$ cat config.mk
export PLATFORM = asap7
export DESIGN_NAME = conv_window_ctrl_flat
export DESIGN_NICKNAME = d
export VERILOG_FILES = /design/src/rtl/conv_window_ctrl_if.sv /design/src/rtl/conv_window_ctrl.sv /design/src/flat_wrapper.sv
export SDC_FILE = /design/constraint.sdc
export NUM_CORES = 1
export LEC_CHECK = 0
export BUFFER_PORTS_ARGS = -buffer_cell BUFx2_ASAP7_75t_R
export CORE_MARGIN = 1
export CORE_UTILIZATION = 35
export CORNER = TC
export CTS_CLUSTER_DIAMETER = 15
export DETAILED_ROUTE_END_ITERATION = 12
export GPL_ROUTABILITY_DRIVEN = 1
export PLACE_DENSITY_LB_ADDON = 0.25
export REMOVE_ABC_BUFFERS = 1
export SYNTH_ARGS = -nofsm -noshare
export SYNTH_HDL_FRONTEND = slang
export SYNTH_SLANG_ARGS = --single-unit
$ cat constraint.sdc
# times in ps, capacitances in fF
create_clock -name clock -period 620 [get_ports clock]
set_input_delay 93 -clock clock [delete_from_list [all_inputs] [get_ports clock]]
set_output_delay 93 -clock clock [all_outputs]
set_load 2 [all_outputs]
$ cat src/rtl/conv_window_ctrl_if.sv
// Signal bundle between the window sequencer, its pixel memory, the
// convolution datapath and the downstream result consumer.
interface conv_window_ctrl_if #(
  parameter int SIZE      = 3,
  parameter int WIDTH_BIT = 8,
  parameter int ADDR_W    = 16
);
  logic                                             start;
  logic                                             busy;
  logic                                             done;
  logic                                             mem_ren;
  logic        [ADDR_W-1:0]                         mem_addr;
  logic signed [WIDTH_BIT-1:0]                      mem_rdata;
  logic signed [SIZE-1:0][SIZE-1:0][WIDTH_BIT-1:0]  win;
  logic signed [WIDTH_BIT-1:0]                      conv_res;
  logic signed [WIDTH_BIT-1:0]                      out_data;
  logic        [ADDR_W-1:0]                         out_row;
  logic        [ADDR_W-1:0]                         out_col;
  logic                                             out_valid;
  logic                                             out_ready;

  modport master (
    input  start, mem_rdata, conv_res, out_ready,
    output busy, done, mem_ren, mem_addr, win, out_data, out_row, out_col, out_valid
  );

  modport slave (
    output start, mem_rdata, conv_res, out_ready,
    input  busy, done, mem_ren, mem_addr, win, out_data, out_row, out_col, out_valid
  );
endinterface

$ cat src/rtl/conv_window_ctrl.sv
// Window sequencer: fetches each SIZE x SIZE window from a synchronous-read
// image memory, captures the datapath result and streams it out in raster order.
module conv_window_ctrl #(
  parameter int SIZE      = 3,
  parameter int WIDTH_BIT = 8,
  parameter int IMG_W     = 8,
  parameter int IMG_H     = 8,
  parameter int ADDR_W    = 16
) (
  input  logic                   clock,
  input  logic                   nreset,
  conv_window_ctrl_if.master     bus
);

  localparam int OH    = IMG_H - SIZE + 1;
  localparam int OW    = IMG_W - SIZE + 1;
  localparam int IDX_W = (SIZE > 1) ? $clog2(SIZE) : 1;

  localparam logic [IDX_W-1:0]  IDX_MAX = IDX_W'(SIZE - 1);
  localparam logic [ADDR_W-1:0] OW_MAX  = ADDR_W'(OW - 1);
  localparam logic [ADDR_W-1:0] OH_MAX  = ADDR_W'(OH - 1);
  localparam logic [ADDR_W-1:0] IMG_W_A = ADDR_W'(IMG_W);

  typedef enum logic [2:0] {IDLE, FETCH, LAST, CAPT, OUT} state_t;

  state_t                                           state_q, state_d;
  logic        [IDX_W-1:0]                          i_q, i_d, j_q, j_d;
  logic        [IDX_W-1:0]                          wi_q, wj_q;
  logic                                             rvld_q;
  logic        [ADDR_W-1:0]                         orow_q, orow_d, ocol_q, ocol_d;
  logic signed [SIZE-1:0][SIZE-1:0][WIDTH_BIT-1:0]  win_q;
  logic signed [WIDTH_BIT-1:0]                      out_data_q;
  logic        [ADDR_W-1:0]                         out_row_q, out_col_q;
  logic                                             out_valid_q, done_q;
  logic                                             fetch_last, pos_last, hs;

  assign fetch_last = (i_q == IDX_MAX) && (j_q == IDX_MAX);
  assign pos_last   = (orow_q == OH_MAX) && (ocol_q == OW_MAX);
  assign hs         = out_valid_q && bus.out_ready;

  always_ff @(posedge clock) begin
    if (!nreset) state_q <= IDLE;
    else         state_q <= state_d;
  end

  always_comb begin
    state_d = state_q;
    unique case (state_q)
      IDLE:    if (bus.start) state_d = FETCH;
      FETCH:   if (fetch_last) state_d = LAST;
      LAST:    state_d = CAPT;
      CAPT:    state_d = OUT;
      OUT:     if (hs) state_d = pos_last ? IDLE : FETCH;
      default: state_d = IDLE;
    endcase
  end

  always_comb begin
    bus.busy     = (state_q != IDLE);
    bus.mem_ren  = 1'b0;
    bus.mem_addr = '0;
    if (state_q == FETCH) begin
      bus.mem_ren  = 1'b1;
      bus.mem_addr = (orow_q + ADDR_W'(i_q)) * IMG_W_A + ocol_q + ADDR_W'(j_q);
    end
  end

  // Fetch indices advance column-first inside the window; output position
  // advances only on a handshake that is not the frame's last one.
  always_comb begin
    i_d    = i_q;
    j_d    = j_q;
    orow_d = orow_q;
    ocol_d = ocol_q;
    case (state_q)
      IDLE: begin
        if (bus.start) begin
          i_d    = '0;
          j_d    = '0;
          orow_d = '0;
          ocol_d = '0;
        end
      end
      FETCH: begin
        if (j_q == IDX_MAX) begin
          j_d = '0;
          i_d = (i_q == IDX_MAX) ? '0 : i_q + 1'b1;
        end else begin
          j_d = j_q + 1'b1;
        end
      end
      OUT: begin
        if (hs && !pos_last) begin
          if (ocol_q == OW_MAX) begin
            ocol_d = '0;
            orow_d = orow_q + 1'b1;
          end else begin
            ocol_d = ocol_q + 1'b1;
          end
        end
      end
      default: ;
    endcase
  end

  always_ff @(posedge clock) begin
    if (!nreset) begin
      i_q         <= '0;
      j_q         <= '0;
      wi_q        <= '0;
      wj_q        <= '0;
      rvld_q      <= 1'b0;
      orow_q      <= '0;
      ocol_q      <= '0;
      win_q       <= '0;
      out_data_q  <= '0;
      out_row_q   <= '0;
      out_col_q   <= '0;
      out_valid_q <= 1'b0;
      done_q      <= 1'b0;
    end else begin
      i_q    <= i_d;
      j_q    <= j_d;
      orow_q <= orow_d;
      ocol_q <= ocol_d;
      // Read data lands one cycle after issue, so the write index lags by one.
      wi_q   <= i_q;
      wj_q   <= j_q;
      rvld_q <= (state_q == FETCH);
      if (rvld_q) win_q[wi_q][wj_q] <= bus.mem_rdata;
      if (state_q == CAPT) begin
        out_data_q  <= bus.conv_res;
        out_row_q   <= orow_q;
        out_col_q   <= ocol_q;
        out_valid_q <= 1'b1;
      end else if (hs) begin
        out_valid_q <= 1'b0;
      end
      done_q <= (state_q == OUT) && hs && pos_last;
    end
  end

  assign bus.done      = done_q;
  assign bus.win       = win_q;
  assign bus.out_data  = out_data_q;
  assign bus.out_row   = out_row_q;
  assign bus.out_col   = out_col_q;
  assign bus.out_valid = out_valid_q;

endmodule
$ cat src/flat_wrapper.sv
// flat-port wrapper written by rule: the top's interface ports become plain ports
module conv_window_ctrl_flat 
#(
  parameter int SIZE      = 3,
  parameter int WIDTH_BIT = 8,
  parameter int IMG_W     = 8,
  parameter int IMG_H     = 8,
  parameter int ADDR_W    = 16
)
  (clock, nreset, bus_start, bus_mem_rdata, bus_conv_res, bus_out_ready, bus_busy, bus_done, bus_mem_ren, bus_mem_addr, bus_win, bus_out_data, bus_out_row, bus_out_col, bus_out_valid);
  conv_window_ctrl_if #(.SIZE(SIZE), .WIDTH_BIT(WIDTH_BIT), .ADDR_W(ADDR_W)) bus_i ();
  input  logic clock;
  input  logic nreset;
  input wire logic [$bits(bus_i.start)-1:0] bus_start;
  input wire logic [$bits(bus_i.mem_rdata)-1:0] bus_mem_rdata;
  input wire logic [$bits(bus_i.conv_res)-1:0] bus_conv_res;
  input wire logic [$bits(bus_i.out_ready)-1:0] bus_out_ready;
  output wire logic [$bits(bus_i.busy)-1:0] bus_busy;
  output wire logic [$bits(bus_i.done)-1:0] bus_done;
  output wire logic [$bits(bus_i.mem_ren)-1:0] bus_mem_ren;
  output wire logic [$bits(bus_i.mem_addr)-1:0] bus_mem_addr;
  output wire logic [$bits(bus_i.win)-1:0] bus_win;
  output wire logic [$bits(bus_i.out_data)-1:0] bus_out_data;
  output wire logic [$bits(bus_i.out_row)-1:0] bus_out_row;
  output wire logic [$bits(bus_i.out_col)-1:0] bus_out_col;
  output wire logic [$bits(bus_i.out_valid)-1:0] bus_out_valid;
  assign bus_i.start = bus_start;
  assign bus_i.mem_rdata = bus_mem_rdata;
  assign bus_i.conv_res = bus_conv_res;
  assign bus_i.out_ready = bus_out_ready;
  assign bus_busy = bus_i.busy;
  assign bus_done = bus_i.done;
  assign bus_mem_ren = bus_i.mem_ren;
  assign bus_mem_addr = bus_i.mem_addr;
  assign bus_win = bus_i.win;
  assign bus_out_data = bus_i.out_data;
  assign bus_out_row = bus_i.out_row;
  assign bus_out_col = bus_i.out_col;
  assign bus_out_valid = bus_i.out_valid;
  conv_window_ctrl #(.SIZE(SIZE), .WIDTH_BIT(WIDTH_BIT), .IMG_W(IMG_W), .IMG_H(IMG_H), .ADDR_W(ADDR_W)) u_core (.clock(clock), .nreset(nreset), .bus(bus_i));
endmodule
==> qor.yml, run 1 <==
status: "finished, violations left"
violations: "setup timing"
timing.final.crit_share_pct: 109
hp-class: "in2reg"
fin_ws_ps: -52.8
antennaDiodeCount: 0
wl_per_cell_um: 2.17
p_int_mw: 0.488
sw_frac_of_total_pct: 27.3
maxSlewHeadroom_pct: 54.8
period_minus_slack_ps: 673
ys_seq_elements: 158
areaGrowthSynthToFinish_pct: 17.0
ys_warn_count: 1
max-cap-violations: 0
p_leak_nw: 145
drive_gt1_share_pct: 44.1
setup.worst_path.end_class: "output port"
pin_count: 152
cts.sinks: 158
start_util_pct: 35.5
rows: 67
clockBufferDepth: 2
syn_area_per_cell_um2: 0.126
grt_max_degree: 97
grt_pass1_vias: 7417
grt-ovfl-total: 0
synth_ff_type: "DFFHQNx1"
synth_cells: 935
criticalPathCategory: "reg2out"
cts_tree: "done"
max_freq_ghz: 1.49
cts_root_buf: "BUFx4"
hold_ws_ps: 26.8
hold_depth: 2
place_hpwl_um: 1830
ant_nets: 0
grt.total_usage_pct: 7.62
pwr-share-seq_pct: 47.4
cts_max_level: 4
ys_types: 39
final_util_pct: 41.6
place.gp.congestion: 0.526
pwr-share-comb_pct: 8.8
crit_path_start_kind: "flip-flop"
via_per_inst: 6.95
ir_drop_uv: 1810
r2r_cells: 8
layout.nets: 1089
path_clk_slew_ps: 18
skew_ps: 6.02
switching_power_mw: 0.183
place_ws_ps: 10.5
drc: 0
nFillCells: 1682
wl_um: 2630
synth_seq_area_share_pct: 39.2
core_area_um2: 331
async_flop_share_pct: 0
arrival_ps: 580
die_w_um: 20.3
synth_area_um2: 118
dr.pass1.iters: 4
critPathMaxFanout: 6
insertion_delay_ps: 86
cp.required_ps: 527
die_height_um: 20.3
worst_pin_slew_ps: 145
numCtsBuffers: 17
vias: 8425
hold_viol: 0
power_frac_clock_pct: 43.8
drt_iter0_drc: 183
finalSetupViolations: 3
cts_hold_buf: 0
dieArea_um2: 413
grt_pass1_wl_um: 3980
reg2reg_slack_ps: 156
numPortBuffers: 151
power.density_mw_per_mm2: 4880
final_max_slew_viol_count: 0
finalSetupTns_ps: -153
rsz0062_at_grt: "yes"
-- cells in the mapped netlist, types with 4 or more instances --
master / number / area, um2
XOR2x2: 16 / 2.57
AOI21x1: 6 / 0.700
DFFHQNx1: 158 / 46.1
OA211x2: 118 / 13.8
OR4x1: 12 / 1.22
XNOR2x2: 27 / 4.33
AND4x1: 16 / 1.63
AND3x1: 34 / 2.97
OR2x2: 23 / 2.01
OAI21x1: 13 / 1.52
OR3x1: 25 / 2.19
INVx1: 145 / 6.34
BUFx2: 67 / 4.88
AOI221x1: 4 / 0.816
OR5x1: 5 / 0.583
OA21x2: 18 / 1.84
AND2x2: 34 / 2.97
NOR2x1: 18 / 1.57
AO21x1: 19 / 1.66
NAND3x1: 4 / 0.642
NAND2x1: 133 / 11.6
-- cells by family after synthesis --
| kind of cell | synth area share (%) |
|---|---|
| AND/OR/NAND/NOR | 24.0 |
| adder cells (fa/ha/maj) | 0.744 |
| AO/OA/AOI/OAI | 19.8 |
| XOR/XNOR | 5.86 |
| flip-flops | 39.2 |
| buffers and inverters | 10.4 |
-- through the flow --
stage	area [um2]	power, mW	std cells
2_1_floorplan	112	0.368	861
3_3_place_gp	128	0.390	1163
3_5_place_dp	128	0.390	1163
4_1_cts	136	0.677	1200
5_1_grt	138	0.689	1213
6_report	138	0.671	1213
-- state kept, by name, indices dropped and copies added (netlist names) --
register              flops
u_core.bus.out_valid      1
u_core.wi_q               2
u_core.bus.out_row       16
u_core.wj_q               2
u_core.bus.win           72
u_core.bus.out_data       8
u_core.ocol_q            16
u_core.j_q                2
u_core.state_q            3
u_core.rvld_q             1
u_core.i_q                2
u_core.orow_q            16
u_core.bus.done           1
u_core.bus.out_col       16
-- power by group through the flow --
| stage | registers (mW) | logic (mW) | clock network (mW) |
|---|---|---|---|
| 6_report | 0.318 | 0.0593 | 0.294 |
| 3_5_place_dp | 0.330 | 0.0597 | 0 |
| 5_1_grt | 0.318 | 0.0628 | 0.308 |
| 3_3_place_gp | 0.330 | 0.0598 | 0 |
| 4_1_cts | 0.319 | 0.0601 | 0.299 |
| 2_1_floorplan | 0.330 | 0.0377 | 0 |
-- critical path, stage by stage (launching register included) --
cell and delay, ps:
DFFHQNx1 58, NOR2x1 20, FAx1 72, INVx1 29, FAx1 43, OR2x2 37, AO32x1 37, AOI211x1 26
AO31x2 30, AO222x2 36, AO221x1 34, AND4x1 28, OA21x2 24, BUFx6f 17
-- routing by layer --
metal | vias to the layer above | global-route usage [%] | wire length (um)
M7 | - | 0 | 0
M6 | 0 | 0 | 0
M5 | 0 | 2.20 | 78
M4 | 87 | 2.28 | 190
M3 | 363 | 14.6 | 1230
M2 | 4631 | 18.2 | 1130
M1 | 3344 | - | -
-- cells in the final DEF (no fill, tap or decap), drive strengths merged, types with 2 or more instances in the layout --
cell type  instances
NOR3               3
OR3               25
OR2               23
AO31               2
OA211            118
AO32               3
AOI21              6
NAND2            133
AOI221             4
AND5               2
CKINVDC            8
AND2              34
XNOR2             27
AO22               2
DFFHQN           158
AO221              3
OA31               3
NOR2              18
AND4              16
AOI211             2
XOR2              16
OAI21             13
OR5                5
INV              154
BUF              205
AO222              2
AO21              19
MAJ                2
OR4               12
AND3              35
FA                 3
NAND3              4
OA21              18
-- timing repair --
| action | 4_1_cts | 5_1_grt |
|---|---|---|
| endpoints found under the hold margin | 0 | 0 |
| endpoints found under the setup margin | 6 | 6 |
| pin swaps | 15 | 22 |
| setup buffers | 5 | 13 |
| resized for setup | 8 | 8 |
-- area by class of cell --
type	count	area, um2	share of cell area (%)
Clock inverter	13	3.19	2.32
Clock buffer	19	3.92	2.85
Inverter	149	6.62	4.81
Multi-Input combinational cell	554	59.5	43.3
Sequential cell	158	46.1	33.5
Tap cell	134	3.91	2.84
Timing Repair Buffer	186	14.3	10.4
-- worst paths after layout --
kind | end | start
hold reg to reg | u_core.bus.done | u_core.bus.out_valid
hold / removal | u_core.bus.done | bus_out_ready
setup reg to reg | u_core.orow_q[14] | u_core.ocol_q[5]
setup / recovery | bus_mem_addr[15] | u_core.i_q[0]
Note: power is estimated with default switching activity, not from simulation.
==> inputs of run 2 (changes only) <==
- PLACE_DENSITY: default -> 0.58
- PLACE_DENSITY_LB_ADDON: 0.25 -> default
==> run 2 against run 1 <==
Net effect: routed wire length grew 0.15%; critical path depth grew 1; the run still ends with setup timing unresolved; hold slack gained 0.096 ps; largest cell class unchanged; highest routed layer unchanged; total power grew 2.3%; clock power grew 5%; sequential cell count is the same; combinational power grew 1%; fmax grew 1.7%; register-to-register slack lost 5 ps; global-route usage grew 0.073 points; clock-buffer cell count grew 1.
==> qor.yml, run 2 (synthesis results as in run 1) <==
status: "finished, violations left"
violations: "setup timing"
areaGrowthSynthToFinish_pct: 17.4
numCtsBuffers: 17  # unchanged
r2r_cells: 8  # unchanged
multi_input_area_um2: 59.6  # about the same
final_cell_mix: "157 x DFFHQNx1, 147 x BUFx2, 143 x INVx1"
vias: 8387  # -0.45%
final_util_pct: 41.7  # +0.14 points
slowest_stage: "DFFHQNx1"
design_area_um2: 138  # +0.33%
hold_viol: 0  # unchanged
dpl_cell_area_um2: 128  # -0.18%
power.density_mw_per_mm2: 4970  # +1.9%
place.gp.congestion: 0.526  # about the same
wl_per_cell_um: 2.17  # about the same
layout.nets: 1092  # +0.28%
grt_pass1_wl_um: 4060  # +2.0%
max-cap-violations: 0  # unchanged
grt.total_usage_pct: 7.69  # +0.073 points
die_w_um: 20.3  # unchanged
hold_depth: 2  # unchanged
insertion_delay_ps: 87  # about the same
place_inst: 1161  # -0.17%
place_ws_ps: 25.5  # +15.0 ps
critPathTopFamily: "compound AO/OA/AOI/OAI gates"
finalSetupViolations: 3  # unchanged
path_cells: "OR2x2, FAx1, AO21x1, AND2x2, FAx1, OR2x2, AO32x1, AOI21x1, AO221x1, AO222x2, AOI221x1, OA31x2, OA21x2, BUFx6f"
path_clk_slew_ps: 18  # about the same
ir_drop_uv: 1950  # +7.7%
final_common_cell: "DFFHQNx1"
hold_end: "u_core.bus.done"
rows: 67  # unchanged
p_leak_nw: 146  # +0.88%
max_freq_ghz: 1.51  # +1.7%
reg2reg_from: "u_core.ocol_q[5]"
ant_nets: 0  # unchanged
wl_um: 2640  # +0.15%
busiest_layer: "M2"
clockBufferDepth: 2  # unchanged
slowest_delay_ps: 55  # -17 ps
timing.final.crit_share_pct: 107  # -1.8 points
m4_usage_pct: 2.23  # -0.047 points
grtUsagem2_pct: 18.0  # -0.18 points
crit_path_start_kind: "flip-flop"
cts_max_level: 4  # unchanged
cts.sinks: 158  # unchanged
arrival_ps: 569  # -11 ps
largest_register_ffs: 72  # unchanged
place_hpwl_um: 1840  # +0.48%
grt-ovfl-total: 0  # unchanged
hp-class: "in2reg"
maxSlewHeadroom_pct: 51.7  # -3.1 points
ff_latch_area_um2: 46.1  # about the same
nFillCells: 1669  # -0.77%
fin_ws_ps: -41.6  # +11.2 ps
start_util_pct: 35.5  # unchanged
period_minus_slack_ps: 662  # -11.2 ps
dieArea_um2: 413  # unchanged
skew_ps: 5.82  # -0.201 ps
pin_count: 152  # unchanged
core_area_um2: 331  # unchanged
cts_tree: "done"
r2r-end: "u_core.orow_q[14]"
die_height_um: 20.3  # unchanged
worst_pin_slew_ps: 155  # +9.88 ps
via_per_inst: 6.90  # -0.70%
antennaDiodeCount: 0  # unchanged
drt_iter0_drc: 189  # +3.3%
hold_start: "bus_out_ready"
drive_gt1_share_pct: 44.1  # about the same
rsz0062_at_grt: "yes"
reg2reg_slack_ps: 151  # -5 ps
use_m3_pct: 15.1  # +0.49 points
numPortBuffers: 151  # unchanged
crit_buf_inv: 1  # -1
grt_max_degree: 50  # -48%
layoutNonFillerInstCount: 1216  # +0.25%
grt_pass1_vias: 7668  # +3.4%
dr.pass1.iters: 4  # unchanged
cts_root_buf: "BUFx4"
critPathMaxFanout: 6  # unchanged
setup.worst_path.end_class: "output port"
cp.required_ps: 527  # about the same
cts_hold_buf: 0  # unchanged
criticalPathCategory: "reg2out"
final_max_slew_viol_count: 0  # unchanged
drc: 0  # unchanged
-- run 2: per-stage QoR --
stage	hold WS [ps]	setup TNS, ps	power [mW]
2_1_floorplan	69.0	0	0.368
3_3_place_gp	71.2	0	0.390
3_5_place_dp	71.7	0	0.390
4_1_cts	24.2	-149	0.692
5_1_grt	21.1	-186	0.703
6_report	26.9	-120	0.687
-- run 2: final cells by class --
cell class | count | share of cell area (%)
Sequential cell | 158 | 33.4
Clock inverter | 12 | 2.12
Inverter | 149 | 4.79
Timing Repair Buffer | 189 | 10.5
Clock buffer | 20 | 3.16
Multi-Input combinational cell | 554 | 43.2
Tap cell | 134 | 2.83
-- run 2: where the power goes --
part	switching (mW)	internal (mW)	total, mW
combinational	0.0335	0.0263	0.0599
sequential	0.00506	0.313	0.318
clock	0.145	0.164	0.308
total	0.183	0.503	0.687
-- run 2: layer usage --
| layer | routed length, um | part of all wire [%] |
|---|---|---|
| M4 | 205 | 7.8 |
| M2 | 1100 | 42 |
| M6 | 0 | 0 |
| M3 | 1240 | 47 |
| M5 | 91 | 3.5 |
| M7 | 0 | 0 |
-- run 2: repair_timing --
item | CTS | global route
pin swaps | 19 | 13
resized for setup | 10 | 3
setup endpoints to repair | 5 | 6
setup buffers | 10 | 13
-- run 2: how the worst max path moves through the flow --
stage	from	endpoint	slack, ps	cells past startpoint
floorplan	u_core.orow_q[0]	bus_mem_addr[15]	13	12
global placement	u_core.i_q[1]	bus_mem_addr[11]	32	13
detailed placement	u_core.i_q[1]	bus_mem_addr[15]	26	13
CTS	u_core.ocol_q[0]	bus_mem_addr[15]	-51	14
global route	u_core.ocol_q[0]	bus_mem_addr[15]	-64	14
finish	u_core.ocol_q[0]	bus_mem_addr[15]	-42	14
